### src/rtl/fmt_pkg.sv
// Shared types and constants for the ALU result text formatter.
package fmt_pkg;

  localparam int RESULT_W   = 16;
  localparam int BCD_DIGITS = 5;

  localparam logic [7:0] CH_SPACE = 8'h20;
  localparam logic [7:0] CH_MINUS = 8'h2D;
  localparam logic [7:0] CH_ZERO  = 8'h30;

  typedef enum logic [1:0] {
    IDLE,
    SHIFT,
    FORMAT
  } state_t;

endpackage

### src/rtl/bcd_add3.sv
// Double-dabble correction: a BCD nibble of 5 or more gets 3 added before the shift.
module bcd_add3 (
  input  logic [3:0] nib_in,
  output logic [3:0] nib_out
);

  assign nib_out = (nib_in >= 4'd5) ? nib_in + 4'd3 : nib_in;

endmodule

### src/rtl/alu_result_formatter.sv
// Turns a 16-bit ALU result into a 6-character ASCII field (sign + 5 digits)
// using a 16-step shift-and-add-3 conversion, then pulses done.
module alu_result_formatter
  import fmt_pkg::*;
#(
  parameter int WIDTH  = RESULT_W,
  parameter int DIGITS = BCD_DIGITS
) (
  input  logic                      clk,
  input  logic                      reset,
  input  logic                      start,
  input  logic [WIDTH-1:0]          value,
  input  logic                      signed_mode,
  output logic                      busy,
  output logic                      done,
  output logic [8*(DIGITS+1)-1:0]   text
);

  state_t                  state;
  logic [WIDTH-1:0]        bin;
  logic [4*DIGITS-1:0]     bcd;
  logic [4*DIGITS-1:0]     bcd_adj;
  logic [3:0]              cnt;
  logic                    neg;
  logic                    neg_in;
  logic [8*(DIGITS+1)-1:0] text_next;

  for (genvar g = 0; g < DIGITS; g++) begin : g_add3
    bcd_add3 u_add3 (
      .nib_in  (bcd[4*g +: 4]),
      .nib_out (bcd_adj[4*g +: 4])
    );
  end

  assign busy   = (state != IDLE);
  assign neg_in = signed_mode & value[WIDTH-1];

  // Blank every digit left of the first nonzero one; the units digit always prints.
  always_comb begin
    logic       lead;
    logic [3:0] nib;
    text_next = '0;
    lead      = 1'b1;
    nib       = 4'h0;
    text_next[8*DIGITS +: 8] = neg ? CH_MINUS : CH_SPACE;
    for (int i = DIGITS - 1; i >= 0; i--) begin
      nib = bcd[4*i +: 4];
      if (lead && nib == 4'h0 && i != 0) begin
        text_next[8*i +: 8] = CH_SPACE;
      end else begin
        lead = 1'b0;
        text_next[8*i +: 8] = CH_ZERO + {4'h0, nib};
      end
    end
  end

  // NOTE: sequential state uses non-blocking assignments so every register
  // samples the pre-edge values of the others.
  always_ff @(posedge clk) begin
    if (reset) begin
      state <= IDLE;
      done  <= 1'b0;
      text  <= {(DIGITS+1){CH_SPACE}};
      cnt   <= '0;
      bin   <= '0;
      bcd   <= '0;
      neg   <= 1'b0;
    end else begin
      done <= 1'b0;
      case (state)
        IDLE: begin
          if (start) begin
            neg   <= neg_in;
            bin   <= neg_in ? (~value + 1'b1) : value;
            bcd   <= '0;
            cnt   <= '0;
            state <= SHIFT;
          end
        end
        SHIFT: begin
          bcd <= {bcd_adj[4*DIGITS-2:0], bin[WIDTH-1]};
          bin <= {bin[WIDTH-2:0], 1'b0};
          cnt <= cnt + 4'd1;
          if (cnt == 4'd15) state <= FORMAT;
        end
        FORMAT: begin
          text  <= text_next;
          done  <= 1'b1;
          state <= IDLE;
        end
        default: state <= IDLE;
      endcase
    end
  end

endmodule

### config.mk
export PLATFORM = asap7
export DESIGN_NAME = alu_result_formatter
export DESIGN_NICKNAME = d
export VERILOG_FILES = /design/src/rtl/fmt_pkg.sv /design/src/rtl/bcd_add3.sv /design/src/rtl/alu_result_formatter.sv
export SDC_FILE = /design/constraint.sdc
export NUM_CORES = 1
export LEC_CHECK = 0
export ABC_AREA = 0
export BUFFER_PORTS_ARGS = -buffer_cell BUFx2_ASAP7_75t_R
export CELL_PAD_IN_SITES_DETAIL_PLACEMENT = 1
export CELL_PAD_IN_SITES_GLOBAL_PLACEMENT = 1
export CORE_MARGIN = 2
export CORE_UTILIZATION = 40
export CORNER = TC
export DETAILED_ROUTE_END_ITERATION = 8
export GPL_ROUTABILITY_DRIVEN = 0
export PLACE_DENSITY = 0.81
export SETUP_SLACK_MARGIN = 50.0
export SYNTH_ARGS = -nofsm -noshare
export SYNTH_HDL_FRONTEND = slang
export SYNTH_SLANG_ARGS = --single-unit
### constraint.sdc
# times in ps, capacitances in fF
create_clock -name clk -period 230 [get_ports clk]
set_clock_uncertainty 10 [all_clocks]
set_input_delay 34.5 -clock clk [delete_from_list [all_inputs] [get_ports clk]]
set_output_delay 34.5 -clock clk [all_outputs]
set_load 2 [all_outputs]
==> impl_metrics.ini, run 1 <==
[status]
status = finished with violations
violations = negative setup slack

[pwr]
ir_worst_vdd_v = 0.00366
p_per_area_mw_per_mm2 = 10600
power_switching_mw = 0.197
internal-power_mw = 0.567
p_sw_share_pct = 25.8
p_seq_share_pct = 49.6
comb_power_share_pct = 17.2
power_frac_clock_pct = 33.2
power.static_leakage_nw = 80.7

[place]
io_buffers = 49
dp_cells = 571
dp_hpwl_um = 889

[clock_tree]
cts_buffer_depth = 2
clk_pin_slew_ps = 23
cts_buffers = 9
clk_latency_ps = 63
cts_tree = built
cts-root-buf = BUFx4
clock-sinks = 70
htree_num_levels = 3

[yosys]
async_flop_share_pct = 0
syn-instance-count = 428
synth_comb_area_leader = compound AO/OA/AOI/OAI gates
synth_compound_area_share_pct = 29.3
synth-seq-area-share_pct = 38.0
synth.top_cell.area_share_pct = 38.0
synth.distinct_cells = 34
synth_top_area_cell = DFFHQNx1
synth.area.top_cells = DFFHQNx1 (38%), BUFx2 (6.7%), OA211x2 (6.5%)
synth-adder-area-share_pct = 0
synth.avg_cell_area_um2 = 0.125
synth_ff_type = DFFHQNx1
post_synth_xor_area_fraction_pct = 5.40
ys_seq_elements = 70
syn_area_um2 = 53.7
ys.warnings.count = 1
yosys.area_share.simple_pct = 14.7

[drt]
m2_length_um = 469
drc = 0
vias_per_cell = 6.60
wl_m3_um = 692
dr.pass1.iters = 6
wl_um = 1320
wl_m4_um = 117
avgRoutedWirePerCell_um = 2.07
dr_total_vias = 4226
ant_nets = 0
drtIter0Drc = 56

[timing]
slew_viol_final = 0
hold_viol_final = 0
hold_ws_ps = 3.73
rsz0062_at_grt = true
clock.fmax_ghz = 4.09
tightest_slew_ps = 95.9
period_minus_slack_ps = 245
finalSetupTns_ps = -126
setup_viol = 30
max-slew-margin-rel_pct = 70.0
period_share_pct = 106
fin_ws_ps = -14.6

[min_path]
hold_start = value[0]
min_path_type = in2reg

[layout]
diodes = 0
area_growth_pct = 33.9
drive_gt1_share_pct = 51.1
final_common_cell = BUFx3
fin_cells = 640
most-common-layout-cells = BUFx3 (88), DFFHQNx1 (69), INVx1 (56)
final_nets = 571
utilization_pct = 55.1

[critical_path]
startpoint_type = flip-flop
startpoint = state[1]
worstPathMaxFanout = 6
r2r_slack_ps = -15
end_kind = flip-flop
crit_type = reg2reg
regToRegEndpoint = text[12]
critPathCapture = text[12]
cp.required_ps = 277
rr_worst_depth = 7
regToRegStartpoint = state[1]
critPathArrivalTime_ps = 292

[global_route]
track_usage_pct = 6.40
grt_pass1_wl_um = 2040
grt_overflow = 0
grt_pass1_vias = 4139
grt_max_degree = 28

[floorplanning]
num_rows = 42
coreArea_um2 = 130
initial_core_util_pct = 41.2
die_area_um2 = 243
die_y_um = 15.6
ios = 70
die_w_um = 15.6

[run]
cap_violations = 0
-- area by class of cell --
class	count	area (µm²)
timing repair buffer	147	15.0
clock buffer	14	1.59
inverter	60	2.77
clock inverter	2	0.146
sequential	70	20.4
tap	84	2.45
fill	895	58.6
multi-input combinational	243	28.6
tie	20	0.875
-- power groups by stage --
stage	logic (mW)	registers (mW)	clock network (mW)
floorplan	0.0834	0.393	0
global placement	0.104	0.394	0
detailed placement	0.106	0.394	0
CTS	0.128	0.379	0.254
global route	0.137	0.379	0.265
finish	0.131	0.379	0.254
-- stage by stage --
stage / area (µm²) / power, mW / setup slack, ps
2_1_floorplan: 55.8 / 0.476 / -9.82
3_3_place_gp: 61.5 / 0.498 / -25.7
3_5_place_dp: 61.5 / 0.500 / -29.4
4_1_cts: 70.4 / 0.761 / -9.19
5_1_grt: 71.9 / 0.781 / -20.8
6_report: 71.9 / 0.764 / -14.6
-- how the worst min path moves through the flow --
| stage | end | slack, ps | cells after the start |
|---|---|---|---|
| final | bin[0] | 4 | 3 |
| after detailed placement | bin[6] | 41 | 1 |
| after global routing | bin[0] | 2 | 3 |
| after global placement | bin[6] | 41 | 1 |
| after CTS | bin[0] | 3 | 3 |
| after floorplan | bin[13] | 33 | 2 |
-- flip-flops by register name (all words and copies together), names as in the netlist --
name	cells
cnt	4
state	2
neg	1
bin	16
bcd	20
done	1
text	26
-- cells in the mapped netlist, types with 6 or more instances --
| cell type | instances |
|---|---|
| DFFHQNx1 | 70 |
| INVx1 | 59 |
| BUFx2 | 49 |
| AO21x1 | 36 |
| NAND2x1 | 35 |
| OA211x2 | 30 |
| OA21x2 | 23 |
| XNOR2x2 | 17 |
| OAI22x1 | 15 |
| OR3x1 | 12 |
| AO32x1 | 11 |
| AND2x2 | 10 |
| OAI21x1 | 10 |
| OR4x1 | 6 |
-- timing repair --
| item | 4_1_cts | 5_1_grt |
|---|---|---|
| cloned | 4 | 1 |
| hold endpoints to repair | 6 | 0 |
| resized for setup | 90 | 7 |
| pin swaps | 32 | 28 |
| endpoints found under the setup margin | 99 | 100 |
| hold buffers | 7 | 0 |
| setup buffers | 30 | 11 |
-- kinds of logic after synthesis --
family,count (synthesis)
compound gates,139
xor+xnor,18
buf+inv,114
flops,70
other cells,2
simple gates,85
-- routing by layer --
layer | track usage, % | part of all wire, % | vias to the layer above
M7 | 0 | 0 | -
M4 | 2.34 | 8.8 | 40
M3 | 13.9 | 52 | 218
M1 | - | - | 1666
M2 | 12.5 | 35 | 2302
M5 | 2.21 | 3.3 | 0
M6 | 0 | 0 | 0
-- critical path, cell delays in order (launching register included) --
cell	delay [ps]
DFFHQNx1	62
BUFx3	28
INVx4	10
BUFx6f	16
AND2x4	27
AND3x4	31
AND5x2	34
AOI221x1	16
Note: power is estimated with default switching activity, not from simulation.
==> run 2, diff against run 1 <==
--- a/config.mk
+++ b/config.mk
@@ -5,11 +5,11 @@
 export SDC_FILE = /design/constraint.sdc
 export NUM_CORES = 1
 export LEC_CHECK = 0
-export ABC_AREA = 0
+export ABC_AREA = 1
 export BUFFER_PORTS_ARGS = -buffer_cell BUFx2_ASAP7_75t_R
 export CELL_PAD_IN_SITES_DETAIL_PLACEMENT = 1
 export CELL_PAD_IN_SITES_GLOBAL_PLACEMENT = 1
-export CORE_MARGIN = 2
+export CORE_MARGIN = 1
 export CORE_UTILIZATION = 40
 export CORNER = TC
 export DETAILED_ROUTE_END_ITERATION = 8
==> run 2 against run 1 <==
Effect of this change: the flow still finishes with violations (negative setup slack); critical path type unchanged; synthesized cell count increased by 7.7%; global-route usage increased by 1.1 points; first-iteration DRC count decreased by 57%; worst hold slack got worse by 0.47 ps; fmax increased by 2.6%.
==> impl_metrics.ini, run 2 <==
[critical_path]
cp.required_ps = 281
end_kind = flip-flop
startpoint_type = flip-flop
crit_path_max_incr_delay_ps = 67
critPathArrivalTime_ps = 289
worstPathMaxFanout = 7
crit_top_cell = BUFx6f
r2r_slack_ps = -8
crit_type = reg2reg
cp_slowest_cell = DFFHQNx2
rr_worst_depth = 7
regToRegEndpoint = cnt[3]
path_cells = BUFx6f > INVx5 > AO21x2 > BUFx6f > INVx6 > AO21x1 > OA211x2
regToRegStartpoint = state[1]

[timing]
period_share_pct = 104
max-slew-margin-rel_pct = 83.7
fin_ws_ps = -8.46
hold_viol_final = 0
rsz0062_at_grt = true
clock.fmax_ghz = 4.19
slew_viol_final = 0
finalSetupTns_ps = -30.0
period_minus_slack_ps = 238
setup_viol = 9
tightest_slew_ps = 52.2

[place]
dp_hpwl_um = 842
dp_cells = 595
io_buffers = 49

[min_path]
hold_end = bin[12]
hold_depth = 5
min_path_type = in2reg
hold_start = value[12]

[yosys]
ys_seq_elements = 70
async_flop_share_pct = 0
synth.top_cell.area_share_pct = 36.4
synth_ff_type = DFFHQNx1
synth_commonest_cells = INVx1 (76), DFFHQNx1 (70), OA21x2 (54)
synth.avg_cell_area_um2 = 0.121
synth.area.top_cells = DFFHQNx1 (36%), OA21x2 (9.8%), INVx1 (5.9%)
syn-instance-count = 461
yosysMostFrequentCell = INVx1
syn_area_um2 = 56.0
synth-seq-area-share_pct = 36.4
synth.distinct_cells = 36
ys.warnings.count = 1
synth_top_area_cell = DFFHQNx1

[layout]
regMostFlops = text
area_growth_pct = 26.9
drive_gt1_share_pct = 43.3
fin_cells = 664
largest_registers = text: 26 flops, bcd: 20 flops, bin: 16 flops
utilization_pct = 52.0
most-common-layout-cells = INVx1 (72), DFFHQNx1 (68), BUFx3 (64)
final_nets = 593
largest_reg_flops = 26
final_common_cell = INVx1
diodes = 0

[drt]
wl_m4_um = 77
avgRoutedWirePerCell_um = 1.95
vias_per_cell = 6.33
wl_m3_um = 694
dr.max_layer_used = M5
dr.pass1.iters = 2
drc = 0
wl_um = 1290
drtIter0Drc = 24
ant_nets = 0
m2_length_um = 480
dr_total_vias = 4202

[run]
cap_violations = 0

[floorplanning]
initial_core_util_pct = 41.0
num_rows = 43
ios = 70
die_area_um2 = 191
die_w_um = 13.8
die_y_um = 13.8
coreArea_um2 = 137

[clock_tree]
htree_num_levels = 3
clock-sinks = 70
cts_buffers = 9
cts_buffer_depth = 2
clk_latency_ps = 63
clk_pin_slew_ps = 23
cts-root-buf = BUFx4
cts_tree = built

[pwr]
power_frac_clock_pct = 40.6
ir_worst_vdd_v = 0.00355
comb_power_share_pct = 14.5
p_sw_share_pct = 25.3
p_seq_share_pct = 44.9
power.static_leakage_nw = 77.6
p_total_mw = 0.841
power_switching_mw = 0.213
p_per_area_mw_per_mm2 = 11800
internal-power_mw = 0.629

[global_route]
grt_pass1_vias = 4094
grt_max_degree = 20
track_usage_pct = 7.46
grt_pass1_wl_um = 1870
grt_overflow = 0

[status]
status = finished with violations
violations = negative setup slack
[run 2: power by group through the flow]
stage                     Sequential, mW  Clock, mW  Combinational (mW)
after floorplan                    0.392          0              0.0938
after global routing               0.378      0.353               0.128
final                              0.378      0.342               0.122
after global placement             0.393          0               0.105
after detailed placement           0.393          0               0.107
after CTS                          0.378      0.340               0.115
[run 2: worst max-delay path by stage]
stage          startpoint  endpoint  slack, ps  depth (start not counted)
2_1_floorplan    state[1]    cnt[2]          3                          7
6_report         state[1]    cnt[3]         -8                          7
3_5_place_dp     state[1]    bin[1]          1                          6
5_1_grt          state[1]    cnt[3]        -12                          7
3_3_place_gp     state[1]    cnt[3]          4                          6
4_1_cts          state[1]    cnt[3]         -3                          7
[run 2: cell type report]
class,instances,area (µm²)
multi-input combinational,265,28.4
timing repair buffer,120,11.8
fill,985,65.6
clock inverter,1,0.102
sequential,70,20.4
inverter,85,4.26
clock buffer,15,2.38
tie,20,0.875
tap,86,2.51
timing repair inverter,2,0.248
[run 2: cell families after synthesis]
group,after synthesis,synth area share [%]
other,2,0.156
flip-flops,70,36.4
AND/OR/NAND/NOR,107,17.6
buffers and inverters,124,13.5
XOR/XNOR,8,2.32
AO/OA/AOI/OAI,150,29.9
[run 2: layer usage]
layer / global-route usage [%] / vias up
M1: - / 1684
M2: 15.0 / 2272
M3: 16.4 / 191
M4: 2.19 / 55
M5: 2.50 / 0
M6: 0 / 0
M7: 0 / -
[run 2: worst max-delay path: cells and delay by family, from the launching register on]
kind                   cells  cell delay, ps
AOI/OAI and AO/OA          3              82
buffers and inverters      4              73
DFF                        1              67
[run 2: stage by stage]
stage / instance area (µm²) / setup WS, ps / hold slack [ps]
2_1_floorplan: 57.2 / 2.71 / 26.9
4_1_cts: 67.9 / -3.38 / 0.884
3_3_place_gp: 61.7 / 4.01 / 40.5
3_5_place_dp: 61.7 / 1.46 / 41.5
5_1_grt: 71.1 / -11.8 / -0.465
6_report: 71.1 / -8.46 / 3.26
[run 2: what timing repair did]
action                                  4_1_cts  5_1_grt
pin swaps                                     3       25
setup buffers                                24       13
resized for setup                            43       48
endpoints found under the setup margin       98       98
cloned                                        2        7
hold buffers                                  7        0
hold endpoints to repair                      5        0
==> run 3, diff against run 2 <==
--- a/config.mk
+++ b/config.mk
@@ -7,6 +7,7 @@
 export LEC_CHECK = 0
 export ABC_AREA = 1
 export BUFFER_PORTS_ARGS = -buffer_cell BUFx2_ASAP7_75t_R
+export CAP_MARGIN = 20
 export CELL_PAD_IN_SITES_DETAIL_PLACEMENT = 1
 export CELL_PAD_IN_SITES_GLOBAL_PLACEMENT = 1
 export CORE_MARGIN = 1
@@ -14,6 +15,7 @@
 export CORNER = TC
 export DETAILED_ROUTE_END_ITERATION = 8
 export GPL_ROUTABILITY_DRIVEN = 0
+export GPL_TIMING_DRIVEN = 0
 export PLACE_DENSITY = 0.81
 export SETUP_SLACK_MARGIN = 50.0
 export SYNTH_ARGS = -nofsm -noshare
==> run 3 against run 2 <==
Effect of this change: clock-buffer cell count is 1 lower; final area is 4.2% higher; the flow still finishes with violations (negative setup slack); non-clock buffer count is 39 higher; critical path depth is 1 lower; sequential power hardly changed; first-iteration DRC count is 150% higher; critical path type unchanged; via count is 0.21% higher; global-route usage is 0.53 points higher; routed wire length is 4.9% lower; combinational power is 12% higher; worst hold slack better by 0.36 ps.
==> impl_metrics.ini, run 3 (synthesis gave the netlist of run 2 again) <==
[status]
status = finished with violations
violations = negative setup slack

[run]
cap_violations = 0

[pwr]
p_per_area_mw_per_mm2 = 10300
power.static_leakage_nw = 83.9
ir_worst_vdd_v = 0.00399

[critical_path]
worstPathMaxFanout = 4
startpoint_type = flip-flop
startpoint = state[1]
critPathCapture = bin[15]
critPathArrivalTime_ps = 270
end_kind = flip-flop
cp.required_ps = 270
regToRegEndpoint = bin[15]
regToRegStartpoint = state[1]
crit_type = reg2reg
r2r_slack_ps = -0.09
rr_worst_depth = 6

[clock_tree]
cts_tree = built
htree_num_levels = 3
cts_buffer_depth = 2
clk_latency_ps = 63
cts-root-buf = BUFx4
clock-sinks = 70
cts_buffers = 9
clk_pin_slew_ps = 21

[layout]
diodes = 0
area_growth_pct = 32.2
drive_gt1_share_pct = 46.9
largest_registers = text: 26 flops, bcd: 20 flops, bin: 16 flops
most-common-layout-cells = BUFx3 (75), INVx1 (71), DFFHQNx1 (68)
regMostFlops = text
largest_reg_flops = 26
nFillCells = 1018
utilization_pct = 54.2
final_nets = 631
final_common_cell = BUFx3

[timing]
period_share_pct = 100
slew_viol_final = 0
fin_ws_ps = -0.0917
rsz0062_at_grt = true
period_minus_slack_ps = 230
setup_viol = 1
tightest_slew_ps = 51.9
clock.fmax_ghz = 4.35
hold_viol_final = 0
max-slew-margin-rel_pct = 83.8

[drt]
ant_nets = 0
dr_total_vias = 4211
drtIter0Drc = 59
wl_um = 1230
dr.pass1.iters = 3
drc = 0
avgRoutedWirePerCell_um = 1.76
vias_per_cell = 6.02

[global_route]
use_m4_pct = 1.69
grt_pass1_vias = 4254
grt_max_degree = 11
grt_overflow = 0
track_usage_pct = 7.99
busiest_layer = M3
grtUsagem3_pct = 17.3
use_m2_pct = 16.6
grt_pass1_wl_um = 1990

[floorplanning]
ios = 70
die_area_um2 = 191
die_y_um = 13.8
initial_core_util_pct = 41.0
coreArea_um2 = 137
die_w_um = 13.8
num_rows = 43

[place]
dp_slack_ps = -13.9
io_buffers = 48
dp_hpwl_um = 846

[min_path]
min_path_type = in2reg
==> run 3: cell types whose count changed in the layout (fill, tap and decap cells not counted), sizes merged <==
cell	change
BUF	+38
INV	-2
==> run 3: area by class of cell <==
type	count	area, µm²	area share (%)
Tap cell	86	2.51	3.39
Buffer	39	4.29	5.79
Clock buffer	14	1.59	2.15
Timing Repair inverter	1	0.102	0.138
Tie cell	20	0.875	1.18
Inverter	85	4.20	5.67
Sequential cell	70	20.4	27.6
Timing Repair Buffer	120	11.6	15.7
Multi-Input combinational cell	265	28.5	38.4
==> run 3: report_power, final <==
part,leakage [nW],switching (mW),internal [mW]
clock,1.96,0.121,0.123
combinational,66.4,0.0728,0.0643
sequential,15.5,0.00680,0.371
==> run 3: repair_timing <==
| action | CTS | global route |
|---|---|---|
| setup endpoints to repair | 98 | 98 |
| hold buffers | 9 | 0 |
| setup buffers | 34 | 22 |
| hold endpoints to repair | 11 | 0 |
| pin swaps | 25 | 22 |
| gates cloned | 6 | 2 |
| gates resized for setup | 81 | 14 |
==> run 3: routing by layer <==
metal  vias to the layer above  wire [µm]
M1                        1759          -
M2                        2248        484
M3                         160        642
M4                          44         63
M5                           0         38
M6                           0          0
M7                           -          0
==> run 3: worst max-delay path, stage by stage (launching register included) <==
cell	delay, ps
DFFHQNx2	72
INVx3	15
AO21x2	36
BUFx3	23
BUFx6f	17
AO221x1	30
AOI21x1	13
==> run 3: metrics by stage <==
step	hold slack [ps]	setup TNS [ps]	instances	area (µm²)	total power, mW
2_1_floorplan	26.9	0	479	57.2	0.486
3_3_place_gp	40.7	-234	613	63.2	0.505
3_5_place_dp	41.3	-239	613	63.2	0.506
4_1_cts	1.84	-3.29	676	71.3	0.758
5_1_grt	2.56	-41.8	700	74.1	0.781
6_report	3.61	-0.0917	700	74.1	0.759
==> run 3: how the worst min path moves through the flow <==
stage | from | end | slack [ps] | depth (start not counted)
floorplan | value[15] | bin[15] | 27 | 2
global placement | bin[0] | bin[0] | 41 | 1
detailed placement | bin[0] | bin[0] | 41 | 1
CTS | value[12] | bin[12] | 2 | 5
global route | value[12] | bin[12] | 3 | 5
finish | value[12] | bin[12] | 4 | 5
